$ cat config.mk
export PLATFORM = ihp-sg13g2
export DESIGN_NAME = bundle_ctrl
export DESIGN_NICKNAME = d
export VERILOG_FILES = /design/src/rtl/bundle_ctrl.sv
export SDC_FILE = /design/constraint.sdc
export NUM_CORES = 1
export LEC_CHECK = 0
export ABC_AREA = 1
export BUFFER_PORTS_ARGS = -buffer_cell sg13g2_buf_2
export CAP_MARGIN = 20
export CORE_ASPECT_RATIO = 1.4
export CORE_MARGIN = 24
export CORE_UTILIZATION = 23
export DETAILED_ROUTE_END_ITERATION = 7
export GPL_TIMING_DRIVEN = 0
export PLACE_DENSITY_LB_ADDON = 0.1
export SYNTH_ARGS = -nofsm -noshare
export SYNTH_HDL_FRONTEND = slang
export SYNTH_SLANG_ARGS = --single-unit
$ cat constraint.sdc
create_clock -name clk -period 1.15 [get_ports clk]
set_clock_uncertainty 0.2 [all_clocks]
set_input_delay 0.1725 -clock clk [delete_from_list [all_inputs] [get_ports clk]]
set_output_delay 0.1725 -clock clk [all_outputs]
set_load 0.05 [all_outputs]
$ cat src/rtl/bundle_ctrl.sv
// bundle_ctrl: sequencing controller for a majority-vote (bundling) unit.
//
// Hypervector words arrive on a valid/ready stream and are fed straight
// into an external bank of D up/down lane counters: a 0 bit counts up and a
// 1 bit counts down. The controller does not hold the counters. It drives
// cnt_clr, cnt_en and cnt_bits, and it reads back the lane sign bits.
// When the last word of a bundle arrives, the result is produced as follows:
//   - If the bundle has an even number of words, one extra tie-break word is
//     injected so that no lane can end at zero.
//   - One settle cycle follows, and the sign bits are latched into m_data.
//   - The result is offered on m_valid/m_ready.
//   - After the handshake, one cycle clears the counter bank.
//
// Ports:
//   clk, rst                  clock and synchronous active-high reset
//   s_valid/s_data/s_last     input word stream; s_ready is the accept qualifier
//   tie_pattern               static tie-break word used for even-sized bundles
//   cnt_clr/cnt_en/cnt_bits   control of the external lane counter bank
//   sign_bits                 per-lane counter MSB (1 = majority of ones)
//   m_valid/m_data/m_ready    bundled result stream
//   item_cnt                  number of words accepted in the current bundle
//   busy                      high whenever the FSM is not in IDLE
module bundle_ctrl #(
    parameter int D  = 32,
    parameter int CW = 8
) (
    input  logic          clk,
    input  logic          rst,
    input  logic          s_valid,
    input  logic [D-1:0]  s_data,
    input  logic          s_last,
    output logic          s_ready,
    input  logic [D-1:0]  tie_pattern,
    output logic          cnt_clr,
    output logic          cnt_en,
    output logic [D-1:0]  cnt_bits,
    input  logic [D-1:0]  sign_bits,
    output logic          m_valid,
    output logic [D-1:0]  m_data,
    input  logic          m_ready,
    output logic [CW-1:0] item_cnt,
    output logic          busy
);

    typedef enum logic [2:0] {
        IDLE,
        ACCUM,
        TIEBRK,
        SETTLE,
        OUT,
        CLEAR
    } state_t;

    // This is the count that the current accept completes to 2^CW-1. A
    // bundle is forced to end here so that item_cnt can never wrap.
    localparam logic [CW-1:0] FORCE_LAST = {{(CW-1){1'b1}}, 1'b0};

    state_t        state_reg, state_next;
    logic [CW-1:0] item_cnt_reg, item_cnt_next;
    logic [D-1:0]  m_data_reg, m_data_next;

    always_ff @(posedge clk) begin
        if (rst) begin
            state_reg    <= IDLE;
            item_cnt_reg <= '0;
            m_data_reg   <= '0;
        end else begin
            state_reg    <= state_next;
            item_cnt_reg <= item_cnt_next;
            m_data_reg   <= m_data_next;
        end
    end

    always_comb begin
        state_next    = state_reg;
        item_cnt_next = item_cnt_reg;
        m_data_next   = m_data_reg;
        s_ready       = 1'b0;
        cnt_en        = 1'b0;
        cnt_clr       = 1'b0;
        cnt_bits      = '0;
        m_valid       = 1'b0;

        if (rst) begin
            // The counter bank has no reset of its own, so it is cleared
            // for as long as reset is held.
            cnt_clr       = 1'b1;
            state_next    = IDLE;
            item_cnt_next = '0;
            m_data_next   = '0;
        end else begin
            case (state_reg)
                IDLE, ACCUM: begin
                    s_ready = 1'b1;
                    if (s_valid) begin
                        // The word goes to the counters in the same cycle
                        // it is accepted.
                        cnt_en        = 1'b1;
                        cnt_bits      = s_data;
                        item_cnt_next = item_cnt_reg + 1'b1;
                        if (s_last || item_cnt_reg == FORCE_LAST) begin
                            // The new count is item_cnt_reg+1. That count
                            // is even exactly when item_cnt_reg is odd, and
                            // an even count needs a tie-break word.
                            state_next = item_cnt_reg[0] ? TIEBRK : SETTLE;
                        end else begin
                            state_next = ACCUM;
                        end
                    end
                end
                TIEBRK: begin
                    cnt_en     = 1'b1;
                    cnt_bits   = tie_pattern;
                    state_next = SETTLE;
                end
                SETTLE: begin
                    // The counters now hold the final word, so their sign
                    // bits are the majority result.
                    m_data_next = sign_bits;
                    state_next  = OUT;
                end
                OUT: begin
                    m_valid = 1'b1;
                    if (m_ready) begin
                        state_next = CLEAR;
                    end
                end
                CLEAR: begin
                    cnt_clr       = 1'b1;
                    item_cnt_next = '0;
                    state_next    = IDLE;
                end
                default: begin
                    state_next = IDLE;
                end
            endcase
        end
    end

    assign m_data   = m_data_reg;
    assign item_cnt = item_cnt_reg;
    assign busy     = (state_reg != IDLE);

endmodule

==> metrics.txt, run 1 <==
run status complete, but fails checks; failing checks negative setup slack; Hold Crit Class in -> reg; max-fanout violation count 0; CP Launch Type register; setup-violating endpoint count in the final report 79; Metal4 layer wire length in the routed design 69 um; count of distinct cell types in the synthesized netlist 23; global route overflow 0; most area-consuming cells after synthesis sg13g2_dfrbpq_1 (49%), sg13g2_a22oi_1 (8.0%), sg13g2_nor2_1 (7.9%), sg13g2_a21oi_1 (7.8%), sg13g2_o21ai_1 (7.4%); ordered list of cells on the worst path inv_4 -> nor3_2 -> buf_8 -> buf_16 -> buf_16 -> a22oi_1 -> nor2_2 -> buf_8; Hold Violations, Final 0; post-synthesis sequential area ratio a little under 50%; Routed Metal3 length 8140 um; area of the core between 15000 and 20000 um^2; area share of and/or/nand/nor cells after synthesis between 15 and 20%; initial antenna violation count 0; PD cells between 500 and 600 nW/um^2; total placed cells including tap cells ~540; critical path endpoint category output pin; dominant cell type by area after synthesis sg13g2_dfrbpq_1; Mapped Avg Cell Area 14.2 um^2; crit path DAT around 1.1 ns; full die area 34400 um^2; peak ir drop on the vdd network 16800 uV; count of port buffers added during placement 176; tapcells inserted 0; Detailed Routing Iterations Pass 1 4; TritonCTS Sinks 43; Slowest-stage cell, CP sg13g2_dfrbpq_2; Design Power 4.72 mW; worst hold-check slack 0.0832 ns; final weighted congestion in routability-driven placement 0.601; Largest register FFs 32; insertion delay of the later-clocked pin in the worst-skew pair 0.17 ns; multiplexer fraction of the synthesized cell area 0%; count of max-cap constraint violations 0; CTS root buf sg13g2_buf_8; hold path start s_last; width of the die 164 um; Buf/Inv on CP 5; commonest cells in the netlist sg13g2_nor2_1 (47), sg13g2_inv_1 (44), sg13g2_dfrbpq_1 (43), sg13g2_a21oi_1 (37), sg13g2_o21ai_1 (35); cells on worst reg2reg path 11; number of placed I/O pins 178; normalized max-slew margin 92.1%; unrepaired setup endpoints after global routing true; library cell with the highest instance count after synthesis sg13g2_nor2_1; post-layout net count just over 700; Area Growth Syn to Fin 109%; flops & latches, synth 43; diode insertion count for antenna repair 0; RR Startpoint state_reg[1]; vias after detailed routing 2982; Pleak 688 nW; Routed WL between 15000 and 20000 um; placement row count 42; floorplan die height 210 um; Starting Density 23.5%; Residual DRC 0; Min Clock Period, post-route 1.44 ns; Fillers 1052; Worst Slack Setup Final -0.285 ns; synthesized-area fraction occupied by xor and xnor cells 0%; end of the worst hold path state_reg[1]; Hold Path Cell Cnt 5; final cell count without fillers 619; maximum fanout encountered on the critical timing path 8; actual transition at the worst max-transition pin 0.198 ns; share of the core filled with cells between 40 and 50%; gr usage total 6.24%; Num CTS Buffers 9; aggregate negative setup slack -14.14 ns; Warnings, synthesis 1; area share of the leading cell type in the synthesized netlist 48.8%; Crit Path Class reg -> out; vias in the first global route between 3k and 4k; share of post-route cells with drive strength above 1 49.8%; main combinational cell family by area after synthesis compound AO/OA/AOI/OAI gates; Max H-tree Level 3; capturing point of the worst reg2reg path m_data[26]; vias per std cell 4.82; pin count of the biggest net entering global routing 9; CTS tree done; delay of the slowest cell on the worst path 0.21 ns; Mapped Area 4310 um^2; Detailed Place HPWL 12800 um; top achievable clock speed 697 MHz; clk slew on worst S/H paths ~0.030 ns; number of DRC violations after detailed-routing iteration 0 120; synthesized-area fraction occupied by ao, oa, aoi and oai cells 23.2%; WL per Instance 26.8 um; prevailing post-synth register cell sg13g2_dfrbpq_1; Worst Path Required 0.78 ns; Register-to-Register Setup Slack -0.21 ns; period utilisation layout 125%; dominant delay contributor by cell family on the critical path buffers and inverters; post-synthesis instance total a little over 300; remaining antenna violation count after routing 0; Final Max Slew Viols 0; wire length the detailed router placed on Metal2 approximately 8400 um; wire length of the first global-routing pass 23500 um; clock buffer depth 2
through the flow:
step	area (um^2)	setup WS [ns]
floorplan	4750	-0.114
global placement	6350	-0.260
global route	9030	-0.341
CTS	8630	-0.279
detailed placement	6500	-0.437
finish	9030	-0.285
worst max-delay path by stage:
stage,slack (ns),from,to,cells past startpoint
finish,-0.29,state_reg[1],cnt_bits[20],8
global route,-0.34,state_reg[1],cnt_bits[20],8
CTS,-0.28,state_reg[1],cnt_bits[24],8
detailed placement,-0.44,state_reg[1],cnt_bits[26],7
global placement,-0.26,state_reg[2],cnt_bits[4],7
floorplan,-0.11,state_reg[1],cnt_bits[11],5
worst register-to-register path: stages, from the launching register on:
cell and delay, ns:
sg13g2_dfrbpq_2 0.21, sg13g2_inv_4 0.04, sg13g2_buf_2 0.07, sg13g2_buf_8 0.07, sg13g2_buf_8 0.07, sg13g2_nor3_2 0.08
sg13g2_buf_4 0.13, sg13g2_buf_16 0.08, sg13g2_buf_16 0.07, sg13g2_buf_16 0.07, sg13g2_o21ai_1 0.06, sg13g2_a21oi_1 0.08
report_power, final:
group / internal, mW / total [mW] / switching, mW
Sequential: 2.15 / 2.19 / 0.0397
Combinational: 0.781 / 1.53 / 0.752
Clock: 0.588 / 0.989 / 0.401
Total: 3.52 / 4.72 / 1.19
placed cells by master, fill, tap and decap left out, drive strengths merged:
master | netlist | layout
nor3 | 7 | 7
and2 | 1 | 1
dfrbpq | 43 | 43
tiehi | 1 | 43
nand3 | 4 | 4
a22oi | 32 | 32
nor2 | 50 | 50
nand2b | 2 | 2
a21oi | 37 | 37
nor2b | 5 | 5
inv | 47 | 52
o21ai | 35 | 35
buf | 20 | 257
nand2 | 19 | 19
dlygate4sd3 | 0 | 32
cell families (layout without fill, tap and decap cells):
group | count (synthesis) | count (layout)
flip-flops | 43 | 43
buffers and inverters | 67 | 341
other | 1 | 43
AND/OR/NAND/NOR | 88 | 88
AO/OA/AOI/OAI | 104 | 104
final cells by class:
| cell class | instances | area (um^2) | area share [%] |
|---|---|---|---|
| Buffer | 18 | 396 | 4.38 |
| Clock buffer | 9 | 212 | 2.35 |
| Clock inverter | 5 | 27.2 | 0.301 |
| Inverter | 47 | 279 | 3.09 |
| Multi-Input combinational cell | 192 | 1950 | 21.6 |
| Sequential cell | 43 | 2110 | 23.4 |
| Tie cell | 43 | 312 | 3.46 |
| Timing Repair Buffer | 262 | 3740 | 41.5 |
per-layer routing:
layer / part of all wire, % / global-route usage (%) / vias up
Metal5: 0 / 0 / -
Metal4: 0.42 / 0 / 0
Metal3: 49 / 10.7 / 26
Metal2: 50 / 14.6 / 1325
Metal1: - / - / 1631
timing repair:
action                                  in CTS  in global routing
endpoints found under the setup margin      75                 80
pin swaps                                   14                 26
setup buffers                               26                 16
gates resized for setup                    149                 49
hold buffers                                32                  0
gates cloned                                 0                  0
hold endpoints to repair                    32                  0
(Power assumes the default switching activity.)
==> run 2: changes to the inputs <==
CTS_CLUSTER_DIAMETER = 30   (was unset)
GPL_TIMING_DRIVEN = unset   (was 0)
==> run 2 against run 1 <==
Compared with the run above: count of clock-buffer cells in the layout is the same; cell count grew 1.8%; setup slack worse by 0.0011 ns; largest cell class unchanged; the flow still finishes with violations (negative setup slack); fmax is essentially flat; clock power increased by 0.8%; via count hardly changed; flip-flop and latch count is the same; die area unchanged; critical path depth shrank 1.
==> metrics.txt, run 2 (synthesized netlist as in run 1, its figures left out) <==
share of post-route cells with drive strength above 1 46.8% (was 49.8%); Final Max Slew Viols 0 (unchanged); setup-violating endpoint count in the final report 79 (unchanged); Num CTS Buffers 9 (unchanged); part of the total power dissipated in sequential elements 47.3% (was 46.5%); clk slew on worst S/H paths 0.03 ns (about the same); count of max-cap constraint violations 0 (unchanged); width of the die 164 um (unchanged); maximum fanout encountered on the critical timing path 6 (was 8); post-layout net count 728 (was 717); tapcells inserted 0 (unchanged); Worst Slack Setup Final -0.286 ns (was -0.285 ns); number of placed I/O pins 178 (unchanged); critical path endpoint category output pin (unchanged); max-fanout violation count 0 (unchanged); Pleak 693 nW (was 688 nW); Crit path top cell by count sg13g2_buf_8; CTS root buf sg13g2_buf_8 (unchanged); final cell count without fillers 630 (was 619); cells on worst reg2reg path 9 (was 11); Largest register FFs 32 (unchanged); pin count of the biggest net entering global routing 9 (unchanged); most frequent cells in the layout sg13g2_buf_2 (152), sg13g2_buf_8 (67), sg13g2_inv_1 (45) (was sg13g2_buf_2 (150), sg13g2_buf_8 (63), sg13g2_inv_1 (43), sg13g2_tiehi (43)); P_sw 1.17 mW (was 1.19 mW); Buf/Inv on CP 4 (was 5); insertion delay of the later-clocked pin in the worst-skew pair 0.17 ns (about the same); ordered list of cells on the worst path inv_4 -> nor3_2 -> buf_8 -> buf_8 -> a22oi_1 -> nor2_2 -> buf_8 (was inv_4 -> nor3_2 -> buf_8 -> buf_16 -> buf_16 -> a22oi_1 -> nor2_2 -> buf_8); total placed cells including tap cells 565 (was 541); gr usage total 6.05% (was 6.24%); Min Clock Period, post-route 1.44 ns (about the same); normalized max-slew margin 93.4% (was 92.1%); full die area 34400 um^2 (unchanged); Crit Path Class reg -> out (unchanged); WL per Instance 25.4 um (was 26.8 um); Area Growth Syn to Fin 104% (was 109%); total stage count of the critical path 7 (was 8); remaining antenna violation count after routing 0 (unchanged); vias after detailed routing 2981 (was 2982); placement row count 42 (unchanged); failing checks negative setup slack (unchanged); period utilisation layout 125% (about the same); initial antenna violation count 0 (unchanged); Pint 3.45 mW (was 3.52 mW); count of port buffers added during placement 177 (was 176); diode insertion count for antenna repair 0 (unchanged); crit path DAT 1.06 ns (about the same); Hold Crit Class in -> reg (unchanged); vias per std cell 4.73 (was 4.82); unrepaired setup endpoints after global routing true (unchanged); CP Launch Type register (unchanged); Detailed Place HPWL 12800 um (about the same); Slowest-stage cell, CP sg13g2_dfrbpq_2 (unchanged); run status complete, but fails checks (unchanged); peak ir drop on the vdd network 17100 uV (was 16800 uV); Detailed Routing Iterations Pass 1 4 (unchanged); wire length of the first global-routing pass 23000 um (was 23500 um); power share of the combinational group 31.1% (was 32.5%); vias in the first global route 3108 (was 3154); delay of the slowest cell on the worst path 0.21 ns (about the same); global route overflow 0 (unchanged); aggregate negative setup slack -11.50 ns (was -14.14 ns); dominant delay contributor by cell family on the critical path buffers and inverters (unchanged); Hold Path Cell Cnt 5 (unchanged); clock buffer depth 2 (unchanged); top achievable clock speed 696 MHz (was 697 MHz); Routed WL 16000 um (was 16600 um); floorplan die height 210 um (unchanged); Starting Density 23.5% (unchanged); most common cell after layout, fill and taps aside sg13g2_buf_2 (unchanged); PD cells 526 nW/um^2 (was 522 nW/um^2); CTS tree done (unchanged); Max H-tree Level 3 (unchanged); share of total power consumed by net switching 25.3% (about the same); final weighted congestion in routability-driven placement 0.609 (was 0.601); TritonCTS Sinks 43 (unchanged); Fillers 1074 (was 1052); portion of total power attributed to the clock network 21.6% (was 21.0%); Design Power 4.63 mW (was 4.72 mW); actual transition at the worst max-transition pin 0.166 ns (was 0.198 ns); Hold Violations, Final 0 (unchanged); Residual DRC 0 (unchanged); number of DRC violations after detailed-routing iteration 0 121 (was 120); Worst Path Required 0.78 ns (about the same); area of the core 18400 um^2 (unchanged)
## run 2: cell count changes in the layout (fill, tap and decap cells not counted), sizes merged
cell  change
buf      +11
## run 2: layout make-up
cell class / instances / area [um^2] / area share [%]
clock buffers: 9 / 212 / 2.42
clock inverters: 5 / 27.2 / 0.310
inverters: 47 / 279 / 3.18
multi-input cells: 192 / 1890 / 21.5
flip-flops and latches: 43 / 2110 / 24.0
tie cells: 43 / 312 / 3.55
repair buffers: 291 / 3950 / 45.0
## run 2: path summary, 6_finish.rpt
kind / from / slack [ns] / to
max: state_reg[1] / -0.29 / cnt_bits[7]
min: m_ready / 0.07 / state_reg[1]
max reg2reg: state_reg[1] / -0.11 / item_cnt[5]
min reg2reg: item_cnt[5] / 0.12 / item_cnt[5]
## run 2: layer usage
layer	vias to the layer above	wire length [um]	global-route usage, %
Metal1	1645	-	-
Metal2	1307	8100	14.1
Metal3	29	7770	10.4
Metal4	0	158	0.0386
Metal5	-	0	0
## run 2: timing repair
| action | 4_1_cts | 5_1_grt |
|---|---|---|
| hold endpoints to repair | 32 | 0 |
| endpoints found under the setup margin | 73 | 80 |
| setup buffers | 13 | 11 |
| pin swaps | 5 | 19 |
| cloned | 0 | 0 |
| hold buffers | 32 | 0 |
| resized for setup | 85 | 48 |
## run 2: stage by stage
step	cell area (um^2)	worst slack (ns)	util, %	hold slack (ns)
2_1_floorplan	4750	-0.114	-	0.0713
5_1_grt	8790	-0.376	47.8	0.0801
3_5_place_dp	6850	-0.100	37.3	0.111
3_3_place_gp	6850	-0.0822	37.3	0.105
4_1_cts	8220	-0.262	44.8	0.0737
6_report	8790	-0.286	47.8	0.0712
## run 2: worst min-delay path: cells and delay by family
kind            cells  cell delay, ns
buf+inv             2            0.10
compound gates      2            0.10
simple gates        1            0.04
## run 2: power groups by stage
| stage | Sequential, mW | Combinational (mW) | Clock, mW |
|---|---|---|---|
| final | 2.19 | 1.44 | 0.997 |
| after global routing | 2.19 | 1.53 | 1.09 |
| after CTS | 2.19 | 1.27 | 1.04 |
| after detailed placement | 2.21 | 1.04 | 0 |
| after global placement | 2.21 | 1.04 | 0 |
| after floorplan | 2.34 | 0.477 | 0 |
==> run 3: changes to the inputs <==
CORE_ASPECT_RATIO = 1.25   (was 1.4)
==> run 3 against run 2 <==
Compared with the run above: the run still ends with negative setup slack unresolved; cell count down 1.4%; utilization increased by 0.53 points; sequential share of layout area up 0.14 points; non-clock buffer count decreased by 9; register-to-register slack got worse by 0.03 ns; wire length decreased by 1.7%; setup slack better by 0.031 ns; power down 0.52%; global-route usage about the same; hold slack better by 0.00080 ns; combinational power hardly changed; final area fell by 0.66%.
==> metrics.txt, run 3 (synthesized netlist as in run 1, its figures left out) <==
setup-violating endpoint count in the final report 78 (was 79); critical path endpoint category output pin (unchanged); final weighted congestion in routability-driven placement 0.659 (was 0.609); Metal4 layer wire length in the routed design 153 um (was 158 um); Crit Path Class reg -> out (unchanged); Routed Metal3 length 7860 um (was 7770 um); Hold Violations, Final 0 (unchanged); share of total power consumed by net switching 25.4% (was 25.3%); TritonCTS Sinks 43 (unchanged); Num CTS Buffers 9 (unchanged); period utilisation layout 122% (was 125%); Register-to-Register Setup Slack -0.14 ns (was -0.11 ns); wire length the detailed router placed on Metal2 7740 um (was 8100 um); actual transition at the worst max-transition pin 0.176 ns (was 0.166 ns); power share of the combinational group 30.7% (was 31.1%); placement row count 39 (was 42); portion of total power attributed to the clock network 21.8% (was 21.6%); Min Clock Period, post-route 1.40 ns (was 1.44 ns); maximum fanout encountered on the critical timing path 8 (was 6); CTS tree done (unchanged); crit path DAT 1.03 ns (was 1.06 ns); remaining antenna violation count after routing 0 (unchanged); share of the core filled with cells 48.4% (was 47.8%); Worst Slack Setup Final -0.255 ns (was -0.286 ns); run status complete, but fails checks (unchanged); pin count of the biggest net entering global routing 9 (unchanged); Crit path top cell by count sg13g2_buf_8 (unchanged); P_sw 1.17 mW (about the same); Routed WL 15800 um (was 16000 um); wire length of the first global-routing pass 22500 um (was 23000 um); count of max-cap constraint violations 0 (unchanged); clock buffer depth 2 (unchanged); vias in the first global route 3079 (was 3108); cells on worst reg2reg path 9 (unchanged); gr usage total 6.07% (was 6.05%); post-layout net count 719 (was 728); minimum setup slack after placement -0.197 ns (was -0.100 ns); max-fanout violation count 0 (unchanged); Buf/Inv on CP 6 (was 4); area of the core 18000 um^2 (was 18400 um^2); ordered list of cells on the worst path inv_4 -> nor3_2 -> buf_8 -> buf_2 -> buf_8 -> inv_4 -> a21oi_2 -> buf_8 (was inv_4 -> nor3_2 -> buf_8 -> buf_8 -> a22oi_1 -> nor2_2 -> buf_8); CP Launch Type register (unchanged); vias after detailed routing 2934 (was 2981); Detailed Routing Iterations Pass 1 4 (unchanged); Starting Density 23.9% (was 23.5%); WL per Instance 25.4 um (about the same); count of port buffers added during placement 177 (unchanged); tapcells inserted 0 (unchanged); global route overflow 0 (unchanged); number of DRC violations after detailed-routing iteration 0 125 (was 121); Cell Area, Placed 6860 um^2 (was 6850 um^2); dominant delay contributor by cell family on the critical path buffers and inverters (unchanged); most common cell after layout, fill and taps aside sg13g2_buf_2 (unchanged); insertion delay of the later-clocked pin in the worst-skew pair 0.18 ns (was 0.17 ns); PD cells 527 nW/um^2 (was 526 nW/um^2); Area Growth Syn to Fin 102% (was 104%); initial antenna violation count 0 (unchanged); CTS root buf sg13g2_buf_8 (unchanged); Critical path destination cnt_en (was cnt_bits[7]); normalized max-slew margin 93.0% (was 93.4%); Worst Setup SP state_reg[1] (unchanged); Slowest-stage cell, CP sg13g2_dfrbpq_2 (unchanged); RR Startpoint state_reg[2] (was state_reg[1]); number of placed I/O pins 178 (unchanged); Final Max Slew Viols 0 (unchanged); floorplan die height 201 um (was 210 um); capturing point of the worst reg2reg path m_data[15] (was item_cnt[5]); vias per std cell 4.72 (was 4.73); Hold Crit Class in -> reg (unchanged); part of the total power dissipated in sequential elements 47.5% (was 47.3%); Worst Path Required 0.78 ns (about the same); Pint 3.43 mW (was 3.45 mW); Detailed Place HPWL 12700 um (was 12800 um); Max H-tree Level 3 (unchanged); delay of the slowest cell on the worst path 0.21 ns (about the same); clk slew on worst S/H paths 0.03 ns (about the same); diode insertion count for antenna repair 0 (unchanged); unrepaired setup endpoints after global routing true (unchanged); most frequent cells in the layout sg13g2_buf_2 (155), sg13g2_buf_8 (71), sg13g2_inv_1 (44) (was sg13g2_buf_2 (152), sg13g2_buf_8 (67), sg13g2_inv_1 (45)); peak ir drop on the vdd network 9730 uV (was 17100 uV); width of the die 171 um (was 164 um); finished layout cell area 8730 um^2 (was 8790 um^2); Design Power 4.60 mW (was 4.63 mW); top achievable clock speed 712 MHz (was 696 MHz); full die area 34300 um^2 (was 34400 um^2); total stage count of the critical path 8 (was 7); failing checks negative setup slack (unchanged); Largest register FFs 32 (unchanged); share of post-route cells with drive strength above 1 48.5% (was 46.8%); Residual DRC 0 (unchanged); Pleak 675 nW (was 693 nW)
-- run 3: layout make-up --
class | instances | area, um^2
multi-input cells | 192 | 1910
repair buffers | 282 | 3870
clock inverters | 5 | 27.2
tie cells | 43 | 312
flip-flops and latches | 43 | 2110
clock buffers | 9 | 212
inverters | 47 | 288
fillers | 1058 | 9320
-- run 3: power groups by stage --
stage	clock network, mW	registers (mW)	logic (mW)
after floorplan	0	2.34	0.477
after global placement	0	2.21	1.04
after detailed placement	0	2.21	1.05
after CTS	1.04	2.19	1.35
after global routing	1.11	2.19	1.50
final	1.00	2.19	1.41
-- run 3: worst min-delay path, stage by stage --
cell            delay (ns)
sg13g2_buf_2          0.07
sg13g2_inv_2          0.08
sg13g2_o21ai_1        0.06
sg13g2_a21oi_1        0.03
-- run 3: how the worst min path moves through the flow --
| stage | endpoint | startpoint | slack [ns] | depth (start not counted) |
|---|---|---|---|---|
| 2_1_floorplan | m_data[6] | sign_bits[6] | 0.07 | 2 |
| 3_3_place_gp | item_cnt[6] | item_cnt[6] | 0.12 | 2 |
| 3_5_place_dp | m_data[28] | m_data[28] | 0.12 | 2 |
| 4_1_cts | m_data[16] | rst | 0.07 | 4 |
| 5_1_grt | m_data[16] | rst | 0.09 | 4 |
| 6_report | m_data[16] | rst | 0.07 | 4 |
-- run 3: per-stage QoR --
stage / setup TNS [ns] / cells / hold WS (ns)
6_report: -11.20 / 621 / 0.0720
4_1_cts: -9.87 / 619 / 0.0658
5_1_grt: -16.99 / 621 / 0.0855
3_3_place_gp: -2.07 / 558 / 0.117
2_1_floorplan: -3.20 / 345 / 0.0713
3_5_place_dp: -4.03 / 560 / 0.116
-- run 3: timing repair --
| action | in CTS | in global routing |
|---|---|---|
| endpoints found under the setup margin | 61 | 80 |
| setup buffers | 15 | 7 |
| cloned | 0 | 0 |
| pin swaps | 19 | 22 |
| hold buffers | 32 | 0 |
| resized for setup | 108 | 35 |
| hold endpoints to repair | 32 | 0 |
-- run 3: routing by layer --
metal / up-vias / global-route usage (%) / share of wire [%]
Metal3: 17 / 10.6 / 50
Metal1: 1638 / - / -
Metal5: - / 0 / 0
Metal4: 0 / 0 / 0.97
Metal2: 1279 / 14.0 / 49
